This design was run with modified .lib files in place of the original ASAP7 PDK's. Gate delays, capacitances and power were changed (see the excerpt below), so these are not the results of the original ASAP7. The PDK's .lef, .gds and wire RC files are unchanged.

`config.mk`:
```
export PLATFORM = asap7
export DESIGN_NAME = register_file_flat
export DESIGN_NICKNAME = d
export VERILOG_FILES = /design/src/rtl/mips_pkg.sv /design/src/rtl/register_file_if.sv /design/src/rtl/dec5to32.sv /design/src/rtl/register_file.sv /design/src/flat_wrapper.sv
export SDC_FILE = /design/constraint.sdc
export NUM_CORES = 2
export LEC_CHECK = 0
export ABC_AREA = 0
export BUFFER_PORTS_ARGS = -buffer_cell BUFx2_ASAP7_75t_R
export CORE_MARGIN = 1.5
export CORE_UTILIZATION = 55
export CORNER = TC
export DETAILED_ROUTE_END_ITERATION = 8
export GPL_TIMING_DRIVEN = 0
export PLACE_DENSITY = 0.74
export SLEW_MARGIN = 20
export SYNTH_ARGS = -nofsm -noshare
export SYNTH_HDL_FRONTEND = slang
export SYNTH_HIERARCHICAL = 1
export SYNTH_MINIMUM_KEEP_SIZE = 0
export SYNTH_SLANG_ARGS = --single-unit
export TC_NLDM_LIB_FILES = /design/modified/asap7sc7p5t_AO_RVT_TT_nldm_211120.lib /design/modified/asap7sc7p5t_INVBUF_RVT_TT_nldm_220122.lib /design/modified/asap7sc7p5t_OA_RVT_TT_nldm_211120.lib /design/modified/asap7sc7p5t_SIMPLE_RVT_TT_nldm_211120.lib /design/modified/asap7sc7p5t_SEQ_RVT_TT_nldm_220123.lib
```
`constraint.sdc`:
```
# times in ps, capacitances in fF
create_clock -name Clk -period 1169 [get_ports Clk]
set_input_delay 116.9 -clock Clk [delete_from_list [all_inputs] [get_ports Clk]]
set_output_delay 116.9 -clock Clk [all_outputs]
set_load 2 [all_outputs]
```
`src/rtl/mips_pkg.sv`:
```
// Shared MIPS datapath constants for the decode-stage register file.
package mips_pkg;
    localparam int DATA_W     = 32;
    localparam int REG_ADDR_W = 5;
    localparam int NREGS      = 32;
    localparam logic [REG_ADDR_W-1:0] REG_ZERO = 5'd0;
endpackage

```
`src/rtl/register_file_if.sv`:
```
// Read/write port bundle between decode logic (master) and the register file (slave).
interface register_file_if;
    import mips_pkg::*;

    logic [REG_ADDR_W-1:0] Ard1;
    logic [REG_ADDR_W-1:0] Ard2;
    logic [REG_ADDR_W-1:0] Awr;
    logic                  WrEn;
    logic [DATA_W-1:0]     Din;
    logic [DATA_W-1:0]     Dout1;
    logic [DATA_W-1:0]     Dout2;

    modport master (output Ard1, Ard2, Awr, WrEn, Din, input Dout1, Dout2);
    modport slave  (input Ard1, Ard2, Awr, WrEn, Din, output Dout1, Dout2);
endinterface

```
`src/rtl/dec5to32.sv`:
```
// 5-to-32 one-hot address decoder driving the register write enables.
module dec5to32 (
    input  logic [4:0]  Adr,
    output logic [31:0] Out
);
    // one-hot decode of the address
    always_comb begin
        Out      = 32'd0;
        Out[Adr] = 1'b1;
    end
endmodule

```
`src/rtl/register_file.sv`:
```
// 32 x 32-bit MIPS register file: two combinational read ports, one clocked
// write port, r0 hard-wired to zero, optional write-through bypass.
module register_file #(
    parameter int DATA_W = 32,
    parameter int NREGS  = 32,
    parameter int BYPASS = 1
) (
    input  logic           Clk,
    input  logic           Rst_n,
    register_file_if.slave bus
);
    import mips_pkg::*;

    logic [31:0]       dec_out_s;
    logic [NREGS-1:0]  wr_en_s;
    logic [DATA_W-1:0] rd_array_s [NREGS];
    logic              byp1_s;
    logic              byp2_s;

    dec5to32 u_dec (
        .Adr (bus.Awr),
        .Out (dec_out_s)
    );

    // Bit 0 is forced low so r0 keeps its reset value of zero forever.
    assign wr_en_s = dec_out_s & {{(NREGS-1){bus.WrEn}}, 1'b0};

    for (genvar i = 0; i < NREGS; i++) begin : g_reg
        logic [DATA_W-1:0] q_r;

        // storage element with per-register enable
        always_ff @(posedge Clk or negedge Rst_n) begin
            if (!Rst_n) begin
                q_r <= '0;
            end else if (wr_en_s[i]) begin
                q_r <= bus.Din;
            end else begin
                q_r <= q_r;
            end
        end

        assign rd_array_s[i] = q_r;
    end

    assign byp1_s = (BYPASS != 0) && bus.WrEn && (bus.Awr != REG_ZERO) && (bus.Ard1 == bus.Awr);
    assign byp2_s = (BYPASS != 0) && bus.WrEn && (bus.Awr != REG_ZERO) && (bus.Ard2 == bus.Awr);

    // read muxes with independent write-through per port
    always_comb begin
        bus.Dout1 = rd_array_s[bus.Ard1];
        bus.Dout2 = rd_array_s[bus.Ard2];
        if (byp1_s) begin
            bus.Dout1 = bus.Din;
        end else begin
            bus.Dout1 = rd_array_s[bus.Ard1];
        end
        if (byp2_s) begin
            bus.Dout2 = bus.Din;
        end else begin
            bus.Dout2 = rd_array_s[bus.Ard2];
        end
    end
endmodule

```
`src/flat_wrapper.sv`:
```
// flat-port wrapper written by rule: the top's interface ports become plain ports
module register_file_flat import mips_pkg::*;
#(
    parameter int DATA_W = 32,
    parameter int NREGS  = 32,
    parameter int BYPASS = 1
)
  (Clk, Rst_n, bus_Ard1, bus_Ard2, bus_Awr, bus_WrEn, bus_Din, bus_Dout1, bus_Dout2);
  register_file_if bus_i ();
  input  logic Clk;
  input  logic Rst_n;
  input wire logic [$bits(bus_i.Ard1)-1:0] bus_Ard1;
  input wire logic [$bits(bus_i.Ard2)-1:0] bus_Ard2;
  input wire logic [$bits(bus_i.Awr)-1:0] bus_Awr;
  input wire logic [$bits(bus_i.WrEn)-1:0] bus_WrEn;
  input wire logic [$bits(bus_i.Din)-1:0] bus_Din;
  output wire logic [$bits(bus_i.Dout1)-1:0] bus_Dout1;
  output wire logic [$bits(bus_i.Dout2)-1:0] bus_Dout2;
  assign bus_i.Ard1 = bus_Ard1;
  assign bus_i.Ard2 = bus_Ard2;
  assign bus_i.Awr = bus_Awr;
  assign bus_i.WrEn = bus_WrEn;
  assign bus_i.Din = bus_Din;
  assign bus_Dout1 = bus_i.Dout1;
  assign bus_Dout2 = bus_i.Dout2;
  register_file #(.DATA_W(DATA_W), .NREGS(NREGS), .BYPASS(BYPASS)) u_core (.Clk(Clk), .Rst_n(Rst_n), .bus(bus_i));
endmodule
```
`asap7_excerpts/config.mk`:
```
# Excerpt of asap7/config.mk
# The design's config.mk overrides what is set with ?=.
export DONT_USE_CELLS          = *x1p*_ASAP7* *xp*_ASAP7*
export DONT_USE_CELLS          += SDF* ICG*
export IO_PLACER_H             ?= M4
export IO_PLACER_V             ?= M5
export PLACE_DENSITY ?= 0.60
export MIN_ROUTING_LAYER       ?= M2
export MIN_CLK_ROUTING_LAYER   ?= M4
export MAX_ROUTING_LAYER       ?= M7
```
`asap7_excerpts/tech.lef`:
```
# Excerpt of asap7/lef/asap7_tech_1x_201209.lef
LAYER M1
  TYPE ROUTING ;
  DIRECTION VERTICAL ;
  PITCH 0.036 ;
  WIDTH 0.018 ;
END M1
LAYER M2
  TYPE ROUTING ;
  DIRECTION HORIZONTAL ;
  WIDTH 0.018 ;
  PITCH 0.045 0.036 ;
END M2
LAYER M3
  TYPE ROUTING ;
  DIRECTION VERTICAL ;
  PITCH 0.036 ;
  WIDTH 0.018 ;
END M3
LAYER M4
  TYPE ROUTING ;
  DIRECTION HORIZONTAL ;
  PITCH 0.048 ;
  WIDTH 0.024 ;
END M4
LAYER M5
  TYPE ROUTING ;
  DIRECTION VERTICAL ;
  PITCH 0.048 ;
  WIDTH 0.024 ;
END M5
LAYER M6
  TYPE ROUTING ;
  DIRECTION HORIZONTAL ;
  PITCH 0.064 ;
  WIDTH 0.032 ;
END M6
LAYER M7
  TYPE ROUTING ;
  DIRECTION VERTICAL ;
  PITCH 0.064 ;
  WIDTH 0.032 ;
  TYPE ROUTING ;
  DIRECTION VERTICAL ;
END M7
# Excerpt of asap7/lef/asap7sc7p5t_28_R_1x_220121a.lef
SITE asap7sc7p5t
  CLASS CORE ;
  SIZE 0.054 BY 0.270 ;
END asap7sc7p5t
```
`asap7_excerpts/setRC.tcl`:
```
# Excerpt of asap7/setRC.tcl
# kohm/um and fF/um, for estimates until the routed wires are extracted.
set_layer_rc -layer M2 -resistance 4.62311E-02 -capacitance 1.84542E-01
set_layer_rc -layer M3 -resistance 3.63251E-02 -capacitance 1.53955E-01
set_layer_rc -layer M4 -resistance 2.03083E-02 -capacitance 1.89434E-01
set_layer_rc -layer M5 -resistance 1.93005E-02 -capacitance 1.71593E-01
set_layer_rc -layer M6 -resistance 1.18619E-02 -capacitance 1.76146E-01
set_layer_rc -layer M7 -resistance 1.25311E-02 -capacitance 1.47030E-01
set_wire_rc -signal -resistance 3.23151E-02 -capacitance 1.73323E-01
set_wire_rc -clock -resistance 5.13971E-02 -capacitance 1.44549E-01
```
`asap7_excerpts/modified/cells.lib`:
```
/* Modified .lib (not the original ASAP7 values) */
/* An excerpt, not the whole library; the values are the modified ones that the flow read. It holds,
   for a selection of cell families, the type with the most instances after synthesis. It also
   covers part of the worst setup path after synthesis. Some of that path's arcs have their delay
   table, with only the index points near the path's slews and loads. Of an arc's conditions, only
   those that set its delay on the path are kept. Further tables are examples, with their first few
   index points only. All files have the units and conditions of the first. Other cells, attributes
   and tables are omitted. */
/* /design/modified/asap7sc7p5t_AO_RVT_TT_nldm_211120.lib (modified) */
library (asap7sc7p5t_AO_RVT_TT_nldm_211120) {
  delay_model : table_lookup;
  capacitive_load_unit (1,ff);
  leakage_power_unit : "1pW";
  time_unit : "1ps";
  voltage_unit : "1V";
  nom_voltage : 0.7;
  lu_table_template (delay_template_7x7_x1) {
    variable_1 : input_net_transition;
    variable_2 : total_output_net_capacitance;
  }
  power_lut_template (power_template_7x7_x1) {
    variable_1 : input_transition_time;
    variable_2 : total_output_net_capacitance;
  }
  cell (AO21x1_ASAP7_75t_R) {
    area : 0.08748;
    leakage_power () {
      value : 205.053;
    }
    pin (Y) {
      direction : output;
      function : "(A1 * A2) + (B)";
      timing () {
        related_pin : "A2";
        timing_sense : positive_unate;
        timing_type : combinational;
        cell_fall (delay_template_7x7_x1) {
          index_1 ("10, 20");
          index_2 ("0.72, 1.44");
          values ( \
            "17.476, 20.0733", \
            "20.0712, 22.6613" \
          );
        }
      }
      internal_power () {
        related_pin : "B";
        when : "(!A1 * !A2)";
        rise_power (power_template_7x7_x1) {
          index_1 ("5, 10, 20");
          index_2 ("0.72, 1.44, 2.88");
          values ( \
            "0.0950077, 0.0988184, 0.101938", \
            "0.0910973, 0.0946928, 0.0979273", \
            "0.0872658, 0.0902961, 0.0943779" \
          );
        }
      }
    }
    pin (A1) {
      direction : input;
      capacitance : 0.583826;
    }
    pin (A2) {
      direction : input;
      capacitance : 0.598521;
    }
    pin (B) {
      direction : input;
      capacitance : 0.599274;
    }
  }
}
/* /design/modified/asap7sc7p5t_INVBUF_RVT_TT_nldm_220122.lib (modified) */
library (asap7sc7p5t_INVBUF_RVT_TT_nldm_211120) {
  lu_table_template (delay_template_7x7_x1) {
    variable_1 : input_net_transition;
    variable_2 : total_output_net_capacitance;
  }
  cell (BUFx2_ASAP7_75t_R) {
    area : 0.0729;
    leakage_power () {
      value : 225.103;
    }
    pin (Y) {
      direction : output;
      function : "A";
    }
    pin (A) {
      direction : input;
      capacitance : 0.790733;
    }
  }
  cell (BUFx3_ASAP7_75t_R) {
    area : 0.08748;
    pin (Y) {
      direction : output;
      function : "A";
      timing () {
        related_pin : "A";
        timing_sense : positive_unate;
        timing_type : combinational;
        cell_rise (delay_template_7x7_x1) {
          index_1 ("5, 10");
          index_2 ("5.76, 11.52, 23.04");
          values ( \
            "31.1893, 42.3731, 64.202", \
            "33.685, 44.8814, 66.6947" \
          );
        }
      }
    }
    pin (A) {
      direction : input;
      capacitance : 0.931793;
    }
  }
  cell (INVx1_ASAP7_75t_R) {
    area : 0.04374;
    leakage_power () {
      value : 53.7167;
    }
    pin (Y) {
      direction : output;
      function : "!A";
    }
    pin (A) {
      direction : input;
      capacitance : 0.681921;
    }
  }
  cell (INVx2_ASAP7_75t_R) {
    area : 0.05832;
    pin (Y) {
      direction : output;
      function : "!A";
      timing () {
        related_pin : "A";
        timing_sense : negative_unate;
        timing_type : combinational;
        cell_fall (delay_template_7x7_x1) {
          index_1 ("20, 40, 80");
          index_2 ("1.44, 2.88");
          values ( \
            "10.9384, 14.7942", \
            "14.3638, 19.6932", \
            "18.7409, 26.113" \
          );
        }
      }
    }
    pin (A) {
      direction : input;
      capacitance : 1.31209;
    }
  }
}
/* /design/modified/asap7sc7p5t_OA_RVT_TT_nldm_211120.lib (modified) */
library (asap7sc7p5t_OA_RVT_TT_nldm_211120) {
  lu_table_template (delay_template_7x7_x1) {
    variable_1 : input_net_transition;
    variable_2 : total_output_net_capacitance;
  }
  cell (OA211x2_ASAP7_75t_R) {
    area : 0.11664;
    leakage_power () {
      value : 282.034;
    }
    pin (Y) {
      direction : output;
      function : "(A1 * B * C) + (A2 * B * C)";
      timing () {
        related_pin : "B";
        timing_sense : positive_unate;
        timing_type : combinational;
        when : "(A1 * A2 * C)";
        cell_fall (delay_template_7x7_x1) {
          index_1 ("20, 40");
          index_2 ("1.44, 2.88");
          values ( \
            "50.5711, 55.6403", \
            "60.137, 65.1392" \
          );
        }
      }
    }
    pin (A1) {
      direction : input;
      capacitance : 0.693091;
    }
    pin (A2) {
      direction : input;
      capacitance : 0.734009;
    }
    pin (B) {
      direction : input;
      capacitance : 0.559213;
    }
    pin (C) {
      direction : input;
      capacitance : 0.574325;
    }
  }
}
/* /design/modified/asap7sc7p5t_SIMPLE_RVT_TT_nldm_211120.lib (modified) */
library (asap7sc7p5t_SIMPLE_RVT_TT_nldm_211120) {
  lu_table_template (delay_template_7x7_x1) {
    variable_1 : input_net_transition;
    variable_2 : total_output_net_capacitance;
  }
  power_lut_template (power_template_7x7_x1) {
    variable_1 : input_transition_time;
    variable_2 : total_output_net_capacitance;
  }
  cell (AND2x2_ASAP7_75t_R) {
    area : 0.08748;
    leakage_power () {
      value : 157.275;
    }
    pin (Y) {
      direction : output;
      function : "(A * B)";
      timing () {
        related_pin : "A";
        timing_sense : positive_unate;
        timing_type : combinational;
        cell_fall (delay_template_7x7_x1) {
          index_1 ("5, 10, 20");
          index_2 ("1.44, 2.88");
          values ( \
            "23.9903, 27.7487", \
            "26.07, 29.9444", \
            "30.5035, 34.2378" \
          );
        }
      }
    }
    pin (A) {
      direction : input;
      capacitance : 0.517159;
    }
    pin (B) {
      direction : input;
      capacitance : 0.563165;
    }
  }
  cell (NAND2x1_ASAP7_75t_R) {
    area : 0.08748;
    leakage_power () {
      value : 111.307;
    }
    pin (Y) {
      direction : output;
      function : "(!A) + (!B)";
      timing () {
        related_pin : "A";
        timing_sense : negative_unate;
        timing_type : combinational;
        cell_rise (delay_template_7x7_x1) {
          index_1 ("5, 10");
          index_2 ("0.72, 1.44");
          values ( \
            "14.943, 19.2115", \
            "17.4132, 21.8218" \
          );
        }
      }
    }
    pin (A) {
      direction : input;
      capacitance : 1.25753;
    }
    pin (B) {
      direction : input;
      capacitance : 1.25772;
    }
  }
  cell (NOR2x1_ASAP7_75t_R) {
    area : 0.08748;
    leakage_power () {
      value : 147.713;
    }
    pin (Y) {
      direction : output;
      function : "(!A * !B)";
      timing () {
        related_pin : "A";
        timing_sense : negative_unate;
        timing_type : combinational;
        cell_rise (delay_template_7x7_x1) {
          index_1 ("5, 10");
          index_2 ("0.72, 1.44, 2.88");
          values ( \
            "13.0096, 16.9424, 24.69", \
            "15.1173, 19.0811, 26.869" \
          );
        }
      }
      internal_power () {
        related_pin : "B";
        rise_power (power_template_7x7_x1) {
          index_1 ("5, 10");
          index_2 ("0.72, 1.44, 2.88");
          values ( \
            "0.264574, 0.269759, 0.273485", \
            "0.256186, 0.264164, 0.266378" \
          );
        }
      }
    }
    pin (A) {
      direction : input;
      capacitance : 1.44196;
    }
    pin (B) {
      direction : input;
      capacitance : 1.46474;
    }
  }
  cell (OR4x1_ASAP7_75t_R) {
    area : 0.10206;
    leakage_power () {
      value : 115.475;
    }
    pin (Y) {
      direction : output;
      function : "(A) + (B) + (C) + (D)";
      timing () {
        related_pin : "D";
        timing_sense : positive_unate;
        timing_type : combinational;
        cell_fall (delay_template_7x7_x1) {
          index_1 ("5, 10, 20");
          index_2 ("0.72, 1.44");
          values ( \
            "46.576, 51.7459", \
            "47.8594, 53.0134", \
            "50.2272, 55.4077" \
          );
        }
      }
    }
    pin (A) {
      direction : input;
      capacitance : 0.584252;
    }
    pin (B) {
      direction : input;
      capacitance : 0.540818;
    }
    pin (C) {
      direction : input;
      capacitance : 0.536821;
    }
    pin (D) {
      direction : input;
      capacitance : 0.555887;
    }
  }
  cell (TIEHIx1_ASAP7_75t_R) {
    area : 0.04374;
    leakage_power () {
      value : 1.48185;
    }
    pin (H) {
      direction : output;
      function : "1";
    }
  }
  cell (XNOR2x2_ASAP7_75t_R) {
    area : 0.16038;
    leakage_power () {
      value : 238.902;
    }
    pin (Y) {
      direction : output;
      function : "(A * B) + (!A * !B)";
      timing () {
        related_pin : "A";
        timing_sense : positive_unate;
        timing_type : combinational;
        when : "B";
        cell_rise (delay_template_7x7_x1) {
          index_1 ("5, 10, 20");
          index_2 ("1.44, 2.88, 5.76");
          values ( \
            "36.1974, 42.3063, 52.7971", \
            "38.106, 44.214, 54.7069", \
            "41.8221, 47.9099, 58.3637" \
          );
        }
      }
    }
    pin (A) {
      direction : input;
      capacitance : 1.43953;
    }
    pin (B) {
      direction : input;
      capacitance : 1.39172;
    }
  }
}
/* /design/modified/asap7sc7p5t_SEQ_RVT_TT_nldm_220123.lib (modified) */
library (asap7sc7p5t_SEQ_RVT_TT_nldm_220123) {
  lu_table_template (delay_template_7x7) {
    variable_1 : input_net_transition;
    variable_2 : total_output_net_capacitance;
  }
  power_lut_template (passive_power_template_7x1) {
    variable_1 : input_transition_time;
  }
  cell (DFFASRHQNx1_ASAP7_75t_R) {
    area : 0.37908;
    leakage_power () {
      value : 320.296;
    }
    pin (QN) {
      direction : output;
      function : "IQN";
      timing () {
        related_pin : "CLK";
        timing_sense : non_unate;
        timing_type : rising_edge;
        cell_rise (delay_template_7x7) {
          index_1 ("5, 10, 20");
          index_2 ("0.72, 1.44, 2.88");
          values ( \
            "50.2603, 55.3431, 63.7016", \
            "51.9505, 57.0317, 65.3958", \
            "55.2388, 60.3369, 68.692" \
          );
        }
      }
    }
    pin (CLK) {
      direction : input;
      capacitance : 0.592511;
      internal_power () {
        when : "(!D * !RESETN * !SETN * !QN)";
        rise_power (passive_power_template_7x1) {
          index_1 ("5, 10, 20");
          values ( \
            "0.293715, 0.290519, 0.285151" \
          );
        }
      }
    }
    pin (D) {
      direction : input;
      capacitance : 0.718949;
    }
    pin (RESETN) {
      direction : input;
      capacitance : 0.946931;
    }
    pin (SETN) {
      direction : input;
      capacitance : 1.3817;
    }
    ff (IQN,IQNN) {
      clear : "!SETN";
      clocked_on : "CLK";
      next_state : "!D";
      preset : "!RESETN";
    }
  }
}
```
The following results are with the modified .lib, not the original.
---- Word level (Yosys, flattened, before mapping) ----
Cells that the tools add are included.
cells by class
  eq/ne operators ......................... 2
  reductions and logical operators ........ 5
  bitwise operators ....................... 3
  shifts and indexed selects .............. 0
  multiply operators ...................... 0
  add/subtract/negate cells ............... 0
  mux-type cells .......................... 10
  $lt $le $gt $ge ......................... 4
  div/mod/pow operators ................... 0
operator list
  cell                count
  $bmux 32 s5         2
  $mux 32             6
  $and 32x32->32      1
  $ge 6x6->1 const B  2
  $not 5->6           2
  $eq 5x5->1          2
  $lt 5x6->1 const B  1
  $demux 1 s5         1
  $ge 5x1->1 const B  1
  $reduce_bool 5->1   1
  $logic_and 1x1->1   4
  $mux 1              1
word-level totals
  memory bits (writable) .................. 0
  register bits ........................... 1024
  word-level logic and storage cells ...... 56
  memory bits (read-only) ................. 0
  memories ................................ 0
  input bits .............................. 50
  output and inout port bits .............. 64
  latch bits .............................. 0

---- Logic depth before layout (Yosys ltp) ----
  depth after elaboration ................. 5
  mapped depth ............................ 10
  mapped depth without buffers ............ 6

---- By module ----
Netlist, hierarchy kept.
by module, submodules not included
  module         times used  sequential area each (µm²)  cells each  area an instance (µm²)
  register_file  1           376.047                     6901        908.757
  dec5to32       1           0.000                       49          5.817

---- Least setup slack after synthesis ----
No wires, ideal clock.
  path type ............................... input port to output port
  start ................................... in bus_Ard2[1]
  end ..................................... out bus_Dout2[19]
  data required time ...................... 1052.1 ps
  stages on the path ...................... 9
  slack ................................... 610.0 ps
  path buffers ............................ 3
  arrival time ............................ 442.1 ps
  cell sequence ........................... BUFx3 -> INVx2 -> AND2x2 -> BUFx2 -> BUFx2 -> OA211x2 -> OR4x1 -> AO21x1 -> AO32x1
on the way
  word-level cells in the longest chain between the ends .. 5
  elaborated cells on any way between the ends .. 7
  those cells by class .................... eq/ne (1); mux (4); bitwise (1); reduce/logical (1)
ends and longest elaborated chain
  element                                     RTL line             source
  start, declared                             flat_wrapper.sv:13   input wire logic [$bits(bus_i.Ard2)-1:0] bus_Ard2;
  $not 5->6                                   n/a
  $bmux 32 s5                                 n/a
  $mux 32 (not written as such) (2 in a row)  register_file.sv:60  bus.Dout2 = rd_array_s[bus.Ard2];
  $mux 32 (*)                                 register_file.sv:57  if (byp2_s) begin
  end, declared                               flat_wrapper.sv:18   output wire logic [$bits(bus_i.Dout2)-1:0] bus_Dout2;
Mark *: on every way between the ends. The rest lies on a longest branch, timed or not. The select of a mux whose other input is x is not followed.

---- Worst setup path after layout ----
  start ................................... in bus_Ard2[2]
  end ..................................... out bus_Dout2[17]
The elaborated chain is that of the path after synthesis.

---- Cells and area after synthesis, for the excerpt's cell types ----
cells by type
  cell type         count  total area (µm²)
  AO21x1            1292   113.024
  NOR2x1            1059   92.641
  DFFASRHQNx1       992    376.047
  OA211x2           724    84.447
  NAND2x1           686    60.011
  BUFx2             620    45.198
  INVx1             447    19.552
  AND2x2            277    24.232
  OR4x1             129    13.166
  BUFx3             63     5.511
  XNOR2x2           10     1.604
  INVx2             6      0.350
  TIEHIx1           1      0.044
  other types (22)  644    78.747
  total             6950   914.574

---- Worst setup path after synthesis, arc by arc ----
No wires, ideal clock.
launch
  path type ............................... input port to output port
  arrival at the input port ............... 116.9 ps
arc by arc
  cell type  pins   edges       input slew (ps)  fanout  output load (fF)  cell delay (ps)  arrival at the output (ps)
  BUFx3      A->Y   rise->rise  0.0              6       7.34              31.8             148.7
  INVx2      A->Y   rise->fall  36.3             2       1.43              13.7             162.4
  AND2x2     A->Y   fall->fall  14.7             3       2.37              30.6             193.0
  BUFx2      A->Y   fall->fall  15.6             10      6.70              45.5             238.5
  BUFx2      A->Y   fall->fall  38.0             10      5.50              53.3             291.9
  OA211x2    B->Y   fall->fall  33.2             1       0.56              53.8             345.7
  OR4x1      D->Y   fall->fall  15.8             1       0.60              48.4             394.0
  AO21x1     A2->Y  fall->fall  17.0             1       0.47              18.4             412.4
  AO32x1     B1->Y  fall->fall  7.6              1       2.00              29.7             442.1
at the end point
  arrival time ............................ 442.1 ps
  data required time ...................... 1052.1 ps
  slack ................................... 610.0 ps

The following results are with the modified .lib, not the original.
==> impl_metrics.json <==
{
  "hold_viol": 0,
  "fin_skew_ps": 0,
  "top_regs": "u_core/g.q_r x992",
  "p_per_area_mw_per_mm2": 3600,
  "hp-class": "input port to flip-flop",
  "syn_area_um2": 914,
  "drcViolationCount": 0,
  "num_io_pins": 114,
  "crit_type": "input port to primary output",
  "status": "completed",
  "die_x_um": 43.8,
  "ctsRootBufferMaster": "BUFx8",
  "period_needed_ps": 794,
  "max-cap-violations": 0,
  "max_slew_margin_pct": 36.0,
  "place.port_buffers": 109,
  "postRouteAntennaNets": 0,
  "ir_drop_mv": 1.93,
  "clock.fmax_mhz": 1260,
  "cts_setup_buffers": 0,
  "avgSynthCellArea_um2": 0.132,
  "grt_pass1_vias": 64917,
  "leakage_nw": 967,
  "initial_utilization_pct": 55.5,
  "track_usage_pct": 19.7,
  "worst_ep_required_time_ps": 1052,
  "mostFrequentLayoutCells": "AO21x1, NOR2x1, DFFASRHQNx1, TIEHIx1, BUFx2",
  "setup.worst_path.start_class": "input port",
  "rsz0062_at_grt": "false",
  "finalPower_w": 0.00364,
  "drtIter0Drc": 2720,
  "grt_pass1_wl_um": 44600,
  "vias_per_cell": 9.06,
  "endpoint_kind": "primary output",
  "cts_tree": "done",
  "htree_levels": 2,
  "clk_latency_ps": 181,
  "vias": 77921,
  "final_common_cell": "AO21x1",
  "drive_gt1_share_pct": 27.2,
  "setup_viol": 0,
  "cts-buffers-inserted": 46,
  "worstPathMaxFanout": 10,
  "maxSlewViolCount": 0,
  "drt-total-wl_um": 32700,
  "gp_congestion": 0.721,
  "register_area_um2": 376,
  "die_h_um": 43.8,
  "worst_slew_pin_slew_ps": 205,
  "syn2layout_area_growth_pct": 10.6,
  "yosysWarnings": 34,
  "nets": 8236,
  "cts_num_sinks": 992,
  "rows": 150,
  "critPathArrivalTime_ps": 677,
  "die_area_mm2": 0.00192,
  "hpwlAfterDp_um": 25900,
  "cts.path.max_buffers": 3,
  "num_antenna_cells": 0,
  "path_clk_slew_ps": 34,
  "synth_cells": 6949,
  "post-route-period-util_pct": 67.9,
  "hold_ws_ps": 24.4,
  "multi_input_area_um2": 460,
  "routedWlPerCell_um": 3.81,
  "firstDrtPassIters": 5,
  "core_area_mm2": 0.00165,
  "grt-ovfl-total": 0,
  "largest_reg_flops": 992,
  "grt_start_max_net_pins": 51,
  "fillCellCount": 9058,
  "top_register": "u_core/g.q_r"
}
-- stage by stage --
| stage | setup WS [ps] | instances | TNS (ps) | util [%] | instance area [um^2] |
|---|---|---|---|---|---|
| 2_1_floorplan | 610 | 7940 | 0 | - | 958 |
| 3_3_place_gp | -2330 | 8425 | -2086210 | 59.2 | 977 |
| 3_5_place_dp | 405 | 8448 | 0 | 59.8 | 987 |
| 4_1_cts | 404 | 8597 | 0 | 61.3 | 1010 |
| 5_1_grt | 387 | 8597 | 0 | 61.3 | 1010 |
| 6_report | 375 | 8597 | 0 | 61.3 | 1010 |
-- critical path, stage by stage --
cell      delay, ps
BUFx2            35
BUFx2            87
BUFx2           118
BUFx2            99
AOI211x1         28
OR4x1            63
AO21x1           27
AO32x1           40
BUFx2            43
-- worst paths after layout --
path                                         startpoint                  endpoint  slack (ps)  cells past startpoint
worst max-delay path                        bus_Ard2[2]             bus_Dout2[17]         375                      9
worst min-delay path                        bus_Din[25]  u_core/g_reg[31].q_r[25]          24                      4
worst max register to register  u_core/g_reg[21].q_r[5]   u_core/g_reg[21].q_r[5]        1020                      2
worst min register to register   u_core/g_reg[3].q_r[6]    u_core/g_reg[3].q_r[6]          82                      2
max in group asynchronous                         Rst_n   u_core/g_reg[18].q_r[4]         488                     11
min in group asynchronous                         Rst_n   u_core/g_reg[3].q_r[25]          31                      4
-- final cells by class --
type / count / area share [%]
Tap cell: 376 / 1.08
Tie cell: 992 / 4.29
Inverter: 455 / 1.98
Buffer: 731 / 5.72
Sequential cell: 992 / 37.2
Timing Repair Buffer: 198 / 2.25
Clock buffer: 63 / 1.74
Clock inverter: 20 / 0.241
Multi-Input combinational cell: 4770 / 45.5
-- timing repair --
item / in CTS / in global routing
hold buffers: 66 / 0
endpoints found under the hold margin: 69 / 0
gates resized for setup: 0 / 0
-- where the power goes --
part           switching (W)  internal [W]
sequential          0.000331       0.00136
clock               0.000445      0.000346
combinational       0.000602      0.000552
total                0.00138       0.00226
-- metal layers --
| metal | share of wire, % | vias to the layer above | global-route usage, % | wire length (um) |
|---|---|---|---|---|
| M1 | - | 25317 | - | - |
| M2 | 26 | 42480 | 41.0 | 8530 |
| M3 | 47 | 8922 | 39.4 | 15400 |
| M4 | 21 | 1058 | 10.8 | 6980 |
| M5 | 4.9 | 140 | 5.65 | 1610 |
| M6 | 0.72 | 4 | 0.495 | 237 |
| M7 | 0.061 | - | 0.107 | 20 |
Power figures use the tool's default switching activity.
